--- src/rtl/wd_service_gen.sv ---
// -----------------------------------------------------------------------------
// wd_service_gen
//
// Initiating side of the frame-window watchdog. Issues single-cycle WDSRVC
// pulses to the frame-window counter, but only inside a configurable service
// window and only after the application has shown liveness on HBEAT.
// Watches the counter's FW_OVR feedback and latches sticky miss and fault
// status for the supervisor.
//
// Parameters:
//   CW         width of the interval counter and window bounds (matches FWLEN)
//
// Ports:
//   FWCLK      in   1   clock, rising edge
//   WDRST      in   1   synchronous active-high reset
//   EN         in   1   service enable; 0 forces IDLE except from FAULT
//   HBEAT      in   1   application heartbeat, sampled every cycle
//   WIN_OPEN   in   CW  earliest interval count at which service is allowed
//   WIN_CLOSE  in   CW  latest interval count at which service is allowed
//   FW_OVR     in   1   overflow flag from the frame-window counter
//   WDSRVC     out  1   registered service pulse, one cycle wide
//   SRVC_CNT   out  CW  number of services issued, wraps modulo 2^CW
//   MISS       out  1   sticky: window closed without a heartbeat
//   FAULT      out  1   sticky: FW_OVR seen while active
//   STATE      out  3   current FSM state encoding
// -----------------------------------------------------------------------------
module wd_service_gen #(
    parameter int CW = 8
) (
    input  logic          FWCLK,
    input  logic          WDRST,
    input  logic          EN,
    input  logic          HBEAT,
    input  logic [CW-1:0] WIN_OPEN,
    input  logic [CW-1:0] WIN_CLOSE,
    input  logic          FW_OVR,
    output logic          WDSRVC,
    output logic [CW-1:0] SRVC_CNT,
    output logic          MISS,
    output logic          FAULT,
    output logic [2:0]    STATE
);

    typedef enum logic [2:0] {
        S_IDLE      = 3'd0,
        S_WAIT_OPEN = 3'd1,
        S_ARMED     = 3'd2,
        S_KICK      = 3'd3,
        S_MISSED    = 3'd4,
        S_FAULT     = 3'd5
    } state_t;

    state_t        state;
    logic [CW-1:0] q;        // cycles elapsed in the current interval
    logic          hb_seen;  // heartbeat observed since the last service

    // Interval counter sticks at all-ones rather than wrapping, so a stalled
    // interval can never appear to re-enter the window.
    function automatic logic [CW-1:0] sat_inc(input logic [CW-1:0] v);
        return (v == {CW{1'b1}}) ? v : v + CW'(1);
    endfunction

    assign STATE = state;

    always_ff @(posedge FWCLK) begin
        if (WDRST) begin
            state    <= S_IDLE;
            q        <= '0;
            hb_seen  <= 1'b0;
            WDSRVC   <= 1'b0;
            SRVC_CNT <= '0;
            MISS     <= 1'b0;
            FAULT    <= 1'b0;
        end else begin
            // The pulse is raised only on the edge that enters KICK, so it
            // drops automatically one cycle later.
            WDSRVC <= 1'b0;

            if (FW_OVR && (state != S_IDLE)) begin
                // Counter overflow outranks everything, including a kick that
                // would otherwise be issued on this edge.
                state   <= S_FAULT;
                FAULT   <= 1'b1;
                hb_seen <= hb_seen | HBEAT;
            end else if (!EN && (state != S_FAULT)) begin
                // Disabling drops back to IDLE; sticky status and the service
                // count are deliberately left untouched.
                state   <= S_IDLE;
                q       <= '0;
                hb_seen <= 1'b0;
            end else begin
                case (state)
                    S_IDLE: begin
                        q       <= '0;
                        hb_seen <= 1'b0;
                        if (EN) begin
                            state <= S_WAIT_OPEN;
                        end
                    end

                    S_WAIT_OPEN: begin
                        q <= sat_inc(q);
                        if (HBEAT) begin
                            hb_seen <= 1'b1;
                        end
                        if (q == WIN_OPEN) begin
                            state <= S_ARMED;
                        end
                    end

                    S_ARMED: begin
                        q <= sat_inc(q);
                        // A heartbeat wins over window close in the same cycle.
                        if (hb_seen || HBEAT) begin
                            state    <= S_KICK;
                            WDSRVC   <= 1'b1;
                            SRVC_CNT <= SRVC_CNT + CW'(1);
                            hb_seen  <= 1'b1;
                        end else if (q >= WIN_CLOSE) begin
                            state <= S_MISSED;
                            MISS  <= 1'b1;
                        end
                    end

                    S_KICK: begin
                        // Liveness must be shown afresh for every interval.
                        q       <= '0;
                        hb_seen <= 1'b0;
                        state   <= S_WAIT_OPEN;
                    end

                    S_MISSED: begin
                        // Service withheld so the frame window is left to expire.
                        if (HBEAT) begin
                            hb_seen <= 1'b1;
                        end
                    end

                    S_FAULT: begin
                        FAULT <= 1'b1;
                        if (HBEAT) begin
                            hb_seen <= 1'b1;
                        end
                    end

                    default: begin
                        state <= S_IDLE;
                        q     <= '0;
                    end
                endcase
            end
        end
    end

endmodule

--- config.mk ---
export PLATFORM = asap7
export DESIGN_NAME = wd_service_gen
export DESIGN_NICKNAME = d
export VERILOG_FILES = /design/src/rtl/wd_service_gen.sv
export SDC_FILE = /design/constraint.sdc
export NUM_CORES = 1
export LEC_CHECK = 0
export BUFFER_PORTS_ARGS = -buffer_cell BUFx2_ASAP7_75t_R
export CORE_MARGIN = 1
export CORE_UTILIZATION = 24
export CORNER = TC
export DETAILED_ROUTE_END_ITERATION = 10
export GPL_TIMING_DRIVEN = 0
export PLACE_DENSITY = 0.45
export SETUP_SLACK_MARGIN = 15.0
export SLEW_MARGIN = 30
export SYNTH_ARGS = -nofsm -noshare
export SYNTH_HDL_FRONTEND = slang
export SYNTH_SLANG_ARGS = --single-unit
--- constraint.sdc ---
# times in ps, capacitances in fF
create_clock -name FWCLK -period 410 [get_ports FWCLK]
set_input_delay 82 -clock FWCLK [delete_from_list [all_inputs] [get_ports FWCLK]]
set_output_delay 82 -clock FWCLK [all_outputs]
set_load 1 [all_outputs]
==> reports/metrics.csv, run 1 <==
stage,metric,value,unit
yosys,syn_area,23.18,µm²
critical_path,crit_fanout,10,
route,dr_total_vias,1621,
yosys,yosysUniqueCellTypes,29,
power,power_density,6594,nW/µm²
power,power.total,0.0001858,W
timing,period_needed,311.1,ps
yosys,synthFlopType,DFFHQNx1,
die,rows,36,
yosys,syn_inst,189,
hold_path,hold_path.class,flop to flop,
clock_network,ctsHtreeMaxLevel,1,
power,worst_ir_drop_vdd,0.001550,V
critical_path,rr_worst_depth,7,
timing,worst_pin_slew,84.75,ps
yosys,yosysSeqAreaShare,28.93,%
final_layout,drive_gt1_share,45.37,%
route,wl_per_cell,1.535,µm
global_routing,grt_pass1_wl,746,µm
yosys,synth_nets,210,
power,total_leakage_power,25.11,nW
final_layout,syn2layout_area_growth,21.57,%
clock_network,clockRootBuffer,BUFx2,
die,dieWidth,11.83,µm
timing,final.setup.tns,0,ps
clock_network,cts_tree,built,
yosys,yosysWarnings,1,
die,die_h,11.83,µm
clock_network,holdBufCountCts,0,
clock_network,cts.clk_slew.worst_paths,42,ps
placed_design,dp_hpwl,364.5,µm
route,drcViolationCount,0,
die,dieArea,139.9,µm²
yosys,syn_avg_cell_area,0.1227,µm²
clock_network,clock_latency,50,ps
hold_path,hold_path_depth,1,
timing,setup_violations,0,
clock_network,cts_resized,0,
outcome,status,finished clean,
timing,slew_violations,0,
critical_path,worstPathRequired,450,ps
placed_design,numPortBuffers,34,
timing,slew_headroom,73.52,%
die,initial_utilization,24.40,%
clock_network,clock_path_buffers,2,
placed_design,gp_congestion,0.4855,
global_routing,grt_usage,4.190,%
timing,clock_skew,4.076,ps
die,core_area,95.00,µm²
flow_run,max_cap_violations,0,
clock_network,cts.sinks,23,
clock_network,cts_setup_buffers,0,
timing,clock.fmax,3.214,GHz
die,boundaryPins,35,
route,ant_nets,0,
final_layout,layout.nets,249,
global_routing,gr-total-overflow,0,
critical_path,cp-end-kind,flop,
route,first_pass_iters,2,
timing,hold_viol_final,0,
global_routing,grt_max_degree,14,
critical_path,start_kind,flop,
yosys,async_flop_share,0,%
yosys,ys_seq_elements,23,
route,drt_iter0_drc,65,
critical_path,path_class,flop to flop,
clock_network,cts_buffers,3,
final_layout,fillers,439,
global_routing,grt_pass1_vias,1636,
route,vias_per_cell,5.421,
critical_path,arrival,351,ps
timing,min_period_over_period,75.88,%
timing,rsz0062_at_grt,no,
final_layout,antennaDiodeCount,0,
route,routed_wirelength,459,µm
[final cells by class]
class / count / area [µm²] / area share, %
multi-input combinational: 130 / 14.33 / 50.85
sequential: 23 / 6.707 / 23.80
timing repair buffer: 34 / 2.479 / 8.795
tap: 72 / 2.100 / 7.450
buffer: 12 / 1.094 / 3.880
inverter: 24 / 1.050 / 3.725
clock buffer: 4 / 0.4228 / 1.500
[cell usage after synthesis (2+ instances only)]
master	n	area [µm²]
BUFx6f	2	0.2916
AO21x1	5	0.4374
BUFx2	7	0.5103
OAI21x1	7	0.8165
OR2x2	5	0.4374
NAND3x1	2	0.3208
OA22x2	3	0.4374
NOR2x1	9	0.7873
XNOR2x2	16	2.566
OR3x1	11	0.9623
OR5x1	3	0.3499
BUFx3	2	0.1750
INVx1	24	1.050
AND3x1	6	0.5249
OA211x2	8	0.9331
AND4x1	2	0.2041
AO211x2	2	0.4666
OA21x2	8	0.8165
OR4x1	9	0.9185
DFFHQNx1	23	6.707
AND2x2	9	0.7873
NAND2x1	15	1.312
AOI21x1	5	0.5832
[sequential cells by signal, summed over array words and instances, names as in the netlist]
signal	cells
SRVC_CNT	8
MISS	1
FAULT	1
q	8
STATE	3
WDSRVC	1
hb_seen	1
[path summary, 6_finish.rpt]
check / from / end / slack [ps]
setup / recovery: STATE[0]$_SDFFE_PP0P_ / SRVC_CNT[5]$_SDFFE_PP0P_ / 99
hold / removal: MISS$_SDFFE_PP0P_ / MISS$_SDFFE_PP0P_ / 53
setup reg to reg: STATE[0]$_SDFFE_PP0P_ / SRVC_CNT[5]$_SDFFE_PP0P_ / 99
hold reg to reg: MISS$_SDFFE_PP0P_ / MISS$_SDFFE_PP0P_ / 53
[report_power, final]
part / internal (W) / switching [W] / total [W] / leakage, nW
registers: 0.0000722 / 0.00000186 / 0.0000741 / 5.06
clock network: 0.0000178 / 0.0000218 / 0.0000396 / 0.512
logic: 0.0000334 / 0.0000387 / 0.0000722 / 19.5
[per-layer routing]
layer	wire length, µm	up-vias	track usage (%)	share of wire (%)
M7	0	-	0	0
M2	210	836	9.763	46
M4	38	12	2.413	8.3
M5	10	0	0.8735	2.2
M3	198	57	7.559	43
M1	-	716	-	-
M6	0	0	0	0
[critical path: stages (launching register included)]
cell and delay, ps:
DFFHQNx1 64, BUFx3 32, NAND2x1 14, OR5x1 46
BUFx2 30, OR5x1 60, XNOR2x2 34, AND2x2 19
[metrics by stage]
stage | instances | util [%] | area [µm²] | worst slack (ps) | hold slack (ps)
floorplan | 189 | - | 23.18 | 104.7 | 51.93
global placement | 295 | 29.22 | 27.76 | 70.90 | 53.75
detailed placement | 295 | 29.22 | 27.76 | 70.27 | 54.96
CTS | 299 | 29.67 | 28.18 | 98.20 | 54.41
global route | 299 | 29.67 | 28.18 | 91.22 | 53.26
finish | 299 | 29.67 | 28.18 | 98.88 | 53.49
[cell families after synthesis]
family,after synthesis,share of synthesized area [%]
fa+ha+maj,1,0.5660
xor+xnor,16,11.07
compound gates,40,20.57
buf+inv,36,9.245
flops,23,28.93
simple gates,73,29.62
[cells in the final DEF (no fill, tap or decap)]
| cell | netlist | routed |
|---|---|---|
| BUFx2 | 7 | 44 |
| INVx1 | 24 | 24 |
| DFFHQNx1 | 23 | 23 |
| XNOR2x2 | 16 | 16 |
| NAND2x1 | 15 | 15 |
| OR3x1 | 11 | 11 |
| AND2x2 | 9 | 9 |
| NOR2x1 | 9 | 9 |
| OR4x1 | 9 | 9 |
| OA211x2 | 8 | 8 |
| OA21x2 | 8 | 8 |
| OAI21x1 | 7 | 7 |
| AND3x1 | 6 | 6 |
| AO21x1 | 5 | 5 |
| OR2x2 | 5 | 5 |
| AOI21x1 | 5 | 5 |
| OR5x1 | 3 | 3 |
| OA22x2 | 3 | 3 |
| BUFx3 | 2 | 2 |
| NAND3x1 | 2 | 2 |
| BUFx6f | 2 | 2 |
| AO211x2 | 2 | 2 |
| AND4x1 | 2 | 2 |
| BUFx4f | 1 | 1 |
| AO22x1 | 1 | 1 |
| AND5x1 | 1 | 1 |
| MAJx2 | 1 | 1 |
| AO221x1 | 1 | 1 |
| NAND2x2 | 1 | 1 |
| BUFx10 | 0 | 1 |
Note: power is estimated with default switching activity, not from simulation.
==> run 2, diff against run 1 <==
clock period = 300 ps   (was 410 ps; I/O delays follow)
==> run 2 against run 1 <==
  * Wire length grew 4.1%
  * Total power is 47% higher
  * Critical path type unchanged
  * Cell area grew 9.4%
  * Global-route usage increased by 0.13 points
  * Critical endpoint is now STATE[2]$_SDFFE_PP0P_
  * Die area is the same
  * Sequential power is 38% higher
  * Combinational power increased by 61%
  * Worst setup slack got worse by 84 ps
  * Core utilization rose by 2.8 points
  * Worst hold slack got worse by 20 ps
==> reports/metrics.csv, run 2 (synthesis results as in run 1) <==
stage,metric,value,unit
outcome,status,finished clean,
route,ant_nets,0,
global_routing,grt_usage,4.321,%
route,wl_m4,46,µm
clock_network,clockRootBuffer,BUFx2,
clock_network,cts.clk_slew.worst_paths,43,ps
flow_run,max_cap_violations,0,
final_layout,fin_area,30.82,µm²
final_layout,antennaDiodeCount,0,
power,worst_ir_drop_vdd,0.001943,V
critical_path,cpMostUsedCell,BUFx6f,
timing,whs,33.55,ps
hold_path,min_to,hb_seen$_SDFFE_PP0P_,
timing,final.setup.tns,0,ps
route,drcViolationCount,0,
final_layout,syn2layout_area_growth,32.96,%
timing,rsz0062_at_grt,yes,
hold_path,min-delay-start,FW_OVR,
route,dr_wl_m3,212,µm
route,wl_per_cell,1.480,µm
clock_network,holdBufCountCts,0,
final_layout,drive_gt1_share,51.39,%
die,boundaryPins,35,
route,top_layer_used,M5,
route,dr_total_vias,1744,
power,power.total,0.0002727,W
placed_design,placed_area,27.92,µm²
placed_design,gp_congestion,0.5195,
global_routing,gr-total-overflow,0,
critical_path,cp_slowest_cell,DFFHQNx1,
final_layout,mostFrequentLayoutCell,BUFx2,
die,rows,36,
timing,worst_pin_slew,83.32,ps
power,total_leakage_power,31.17,nW
clock_network,ctsHtreeMaxLevel,1,
timing,slew_headroom,73.96,%
critical_path,rr_worst_depth,8,
clock_network,cts_tree,built,
route,vias_per_cell,5.399,
global_routing,grt_pass1_vias,1647,
critical_path,cp-end-kind,flop,
clock_network,cts.sinks,23,
final_layout,fin_util,32.44,%
final_layout,layout.nets,273,
critical_path,crit_fanout,3,
hold_path,hold_path_depth,2,
die,dieArea,139.9,µm²
timing,clock.fmax,3.510,GHz
placed_design,dp_hpwl,356.9,µm
clock_network,cts_buffers,3,
route,routed_wirelength,478,µm
route,wl_m2,202,µm
critical_path,path_class,flop to flop,
critical_path,worstPathRequired,340,ps
critical_path,start_kind,flop,
critical_path,r2r-start,q[4]$_SDFFE_PP0P_,
timing,period_needed,284.9,ps
die,die_h,11.83,µm
placed_design,numPortBuffers,34,
die,core_area,95.00,µm²
timing,hold_viol_final,0,
clock_network,clock_latency,51,ps
final_layout,final_cell_mix,"BUFx2, DFFHQNx1, INVx1, BUFx3, XNOR2x2",
die,dieWidth,11.83,µm
critical_path,crit_chain,BUFx6f > BUFx6f > XNOR2x2 > OR4x1 > OAI21x1 > OA211x2 > AND4x1 > OA21x2,
route,drt_iter0_drc,37,
power,power_density,8849,nW/µm²
critical_path,rrSetupSlack,15,ps
timing,slew_violations,0,
route,first_pass_iters,4,
global_routing,grt_pass1_wl,767,µm
hold_path,hold_path.class,input port to flop,
timing,min_period_over_period,94.97,%
timing,clock_skew,4.512,ps
final_layout,fillers,474,
critical_path,arrival,325,ps
critical_path,reg2reg_to,STATE[2]$_SDFFE_PP0P_,
die,initial_utilization,24.40,%
global_routing,grt_max_degree,14,
critical_path,max_stage_delay,61,ps
timing,setup_violations,0,
clock_network,clock_path_buffers,2,
## run 2: timing repair
action,CTS,global route
resized for setup,4,7
setup buffers,15,9
hold endpoints to repair,0,0
pin swaps,5,13
endpoints found under the setup margin,9,9
## run 2: worst max path at each step
stage                     depth (start not counted)         startpoint                  endpoint  slack, ps
after floorplan                                   8  q[1]$_SDFFE_PP0P_         q[2]$_SDFFE_PP0P_         10
after global placement                            8              HBEAT  SRVC_CNT[5]$_SDFFE_PP0P_        -12
after detailed placement                          8              HBEAT  SRVC_CNT[5]$_SDFFE_PP0P_        -11
after CTS                                         7  q[7]$_SDFFE_PP0P_     STATE[2]$_SDFFE_PP0P_         12
after global routing                              7  q[4]$_SDFFE_PP0P_     STATE[2]$_SDFFE_PP0P_          7
final                                             8  q[4]$_SDFFE_PP0P_     STATE[2]$_SDFFE_PP0P_         15
## run 2: area by class of cell
type / count / area (µm²) / share of cell area, %
multi-input cells: 130 / 14.39 / 46.69
flip-flops and latches: 23 / 6.707 / 21.76
repair buffers: 58 / 4.753 / 15.42
well taps: 72 / 2.100 / 6.812
plain buffers: 12 / 1.385 / 4.494
inverters: 24 / 1.064 / 3.453
clock buffers: 4 / 0.4228 / 1.372
## run 2: per-layer routing
| metal | up-vias | track usage (%) |
|---|---|---|
| M1 | 764 | - |
| M2 | 882 | 9.874 |
| M3 | 79 | 7.870 |
| M4 | 19 | 2.006 |
| M5 | 0 | 1.506 |
| M6 | 0 | 0 |
| M7 | - | 0 |
## run 2: power breakdown
group,internal (W),switching (W),leakage [nW]
clock network,0.0000243,0.0000301,0.512
registers,0.0000987,0.00000333,5.06
logic,0.0000602,0.0000561,25.6
## run 2: worst max-delay path: cells and delay by family (launching register included)
family | cells | cell delay, ps
XOR/XNOR | 1 | 33
AND/OR/NAND/NOR | 2 | 73
buffers and inverters | 2 | 37
flip-flops | 1 | 61
AO/OA/AOI/OAI | 3 | 70
## run 2: through the flow
stage               setup WS, ps  instances
finish                     15.09        323
global route               6.528        323
CTS                        12.22        314
detailed placement        -11.10        295
global placement          -11.67        295
floorplan                  10.27        189
==> run 3, diff against run 2 <==
REMOVE_ABC_BUFFERS = 1   (was unset)
==> run 3 against run 2 <==
  * Die area unchanged
  * Count of clock-buffer cells in the layout unchanged
  * Cell area is 5.4% lower
  * Highest routed layer unchanged
  * Critical path type unchanged
  * Largest power group is now registers
  * First-iteration DRC count down 11%
  * Wire length up 2.1%
  * Flip-flop and latch count did not move
  * Global-route usage rose by 0.073 points
  * Largest cell class unchanged
==> reports/metrics.csv, run 3 (synthesis results as in run 1) <==
stage,metric,value,unit
route,wl_m2,221,µm
clock_network,cts_tree,built,
timing,setup_violations,0,
global_routing,grt_max_degree,15,
placed_design,gp_congestion,0.4975,
die,core_area,95.00,µm²
timing,min_period_over_period,93.35,%
clock_network,cts.clk_slew.worst_paths,44,ps
timing,slew_headroom,68.54,%
critical_path,start_kind,flop,
route,ant_nets,0,
final_layout,antennaDiodeCount,0,
timing,period_needed,280.1,ps
timing,worst_pin_slew,100.7,ps
die,die_h,11.83,µm
power,pwr-share-comb,38.8,%
critical_path,cp-end-kind,flop,
global_routing,grt_pass1_wl,785,µm
route,dr_total_vias,1720,
power,power.total,0.0002605,W
flow_run,max_cap_violations,0,
global_routing,grt_pass1_vias,1653,
die,rows,36,
clock_network,clock_latency,51,ps
final_layout,fillers,481,
hold_path,hold_path.class,input port to flop,
global_routing,gr-total-overflow,0,
final_layout,drive_gt1_share,51.71,%
timing,rsz0062_at_grt,yes,
timing,slew_violations,0,
clock_network,clockRootBuffer,BUFx2,
timing,fin_ws,19.94,ps
final_layout,multi_input_area,14.35,µm²
clock_network,cts.sinks,23,
route,first_pass_iters,2,
timing,hold_viol_final,0,
route,wl_per_cell,1.595,µm
power,worst_ir_drop_vdd,0.002213,V
power,total_leakage_power,27.83,nW
placed_design,numPortBuffers,34,
final_layout,syn2layout_area_growth,25.72,%
clock_network,holdBufCountCts,0,
final_layout,mostFrequentLayoutCell,BUFx2,
power,power_density,8939,nW/µm²
power,swShare,33.53,%
timing,whs,32.21,ps
die,boundaryPins,35,
timing,clock.fmax,3.571,GHz
final_layout,final_cell_mix,"BUFx2, INVx1, XNOR2x2",
route,routed_wirelength,488,µm
clock_network,ctsHtreeMaxLevel,1,
die,dieArea,139.9,µm²
route,vias_per_cell,5.621,
power,power_switching,0.00008737,W
die,initial_utilization,24.40,%
route,dr_wl_m3,225,µm
route,drcViolationCount,0,
route,drt_iter0_drc,33,
placed_design,dp_slack,-23.64,ps
critical_path,worstPathRequired,342,ps
final_layout,seq_area,6.838,µm²
final_layout,layout.nets,256,
clock_network,cts_buffers,3,
global_routing,grt_usage,4.393,%
route,wl_m4,22,µm
critical_path,path_class,flop to flop,
power,p_seq_share,40.3,%
clock_network,clock_path_buffers,2,
power,clkPwrFrac,20.9,%
timing,final.setup.tns,0,ps
critical_path,arrival,322,ps
die,dieWidth,11.83,µm
placed_design,dp_hpwl,350.2,µm
final_layout,fin_area,29.15,µm²
timing,clock_skew,5.377,ps
power,internal-power,0.0001731,W
outcome,status,finished clean,
placed_design,placed_area,26.67,µm²
critical_path,crit_fanout,7,
run 3: cell count changes in the layout (fill, tap and decap cells not counted), moves of 3 or more:
cell / change
BUFx3: -9
BUFx6f: -6
DFFHQNx1: -9
DFFHQNx2: +9
BUFx2: -3
run 3: area by class of cell:
cell class / instances / share of cell area [%]
timing repair buffer: 53 / 15.01
sequential: 23 / 23.46
multi-input combinational: 130 / 49.22
inverter: 24 / 3.652
clock buffer: 4 / 1.451
tap: 72 / 7.204
run 3: worst paths after layout:
check	start	end	cells after the start	slack [ps]
worst max register to register	q[1]$_SDFFE_PP0P_	STATE[2]$_SDFFE_PP0P_	7	20
worst min register to register	MISS$_SDFFE_PP0P_	MISS$_SDFFE_PP0P_	1	54
worst min-delay path	FW_OVR	hb_seen$_SDFFE_PP0P_	2	32
worst max-delay path	q[1]$_SDFFE_PP0P_	STATE[2]$_SDFFE_PP0P_	7	20
run 3: power by group through the flow:
| stage | logic, W | clock network, W | registers [W] |
|---|---|---|---|
| finish | 0.000101 | 0.0000544 | 0.000105 |
| global route | 0.000106 | 0.0000591 | 0.000105 |
| CTS | 0.0000945 | 0.0000567 | 0.000105 |
| detailed placement | 0.0000810 | 0 | 0.000115 |
| global placement | 0.0000809 | 0 | 0.000116 |
| floorplan | 0.0000635 | 0 | 0.000114 |
run 3: metrics by stage:
stage | util [%] | cells
floorplan | - | 177
global placement | 28.07 | 283
detailed placement | 28.07 | 283
CTS | 29.91 | 300
global route | 30.68 | 306
finish | 30.68 | 306
run 3: worst max-delay path, cell delays in order (launching register included):
cell	delay, ps
DFFHQNx2	65
BUFx3	27
XNOR2x2	37
OR4x1	39
OAI21x1	16
OA211x2	32
AND4x1	32
OA21x2	21
run 3: layer usage:
metal | up-vias | global-route usage (%) | share of wire, %
M1 | 730 | - | -
M2 | 910 | 10.52 | 45
M3 | 60 | 8.270 | 46
M4 | 20 | 1.512 | 4.5
M5 | 0 | 1.175 | 3.7
M6 | 0 | 0 | 0
M7 | - | 0 | 0
run 3: repair_timing:
item                                    in CTS  in global routing
endpoints found under the setup margin      12                  7
pin swaps                                    5                 12
setup buffers                               13                  6
gates resized for setup                      9                  8
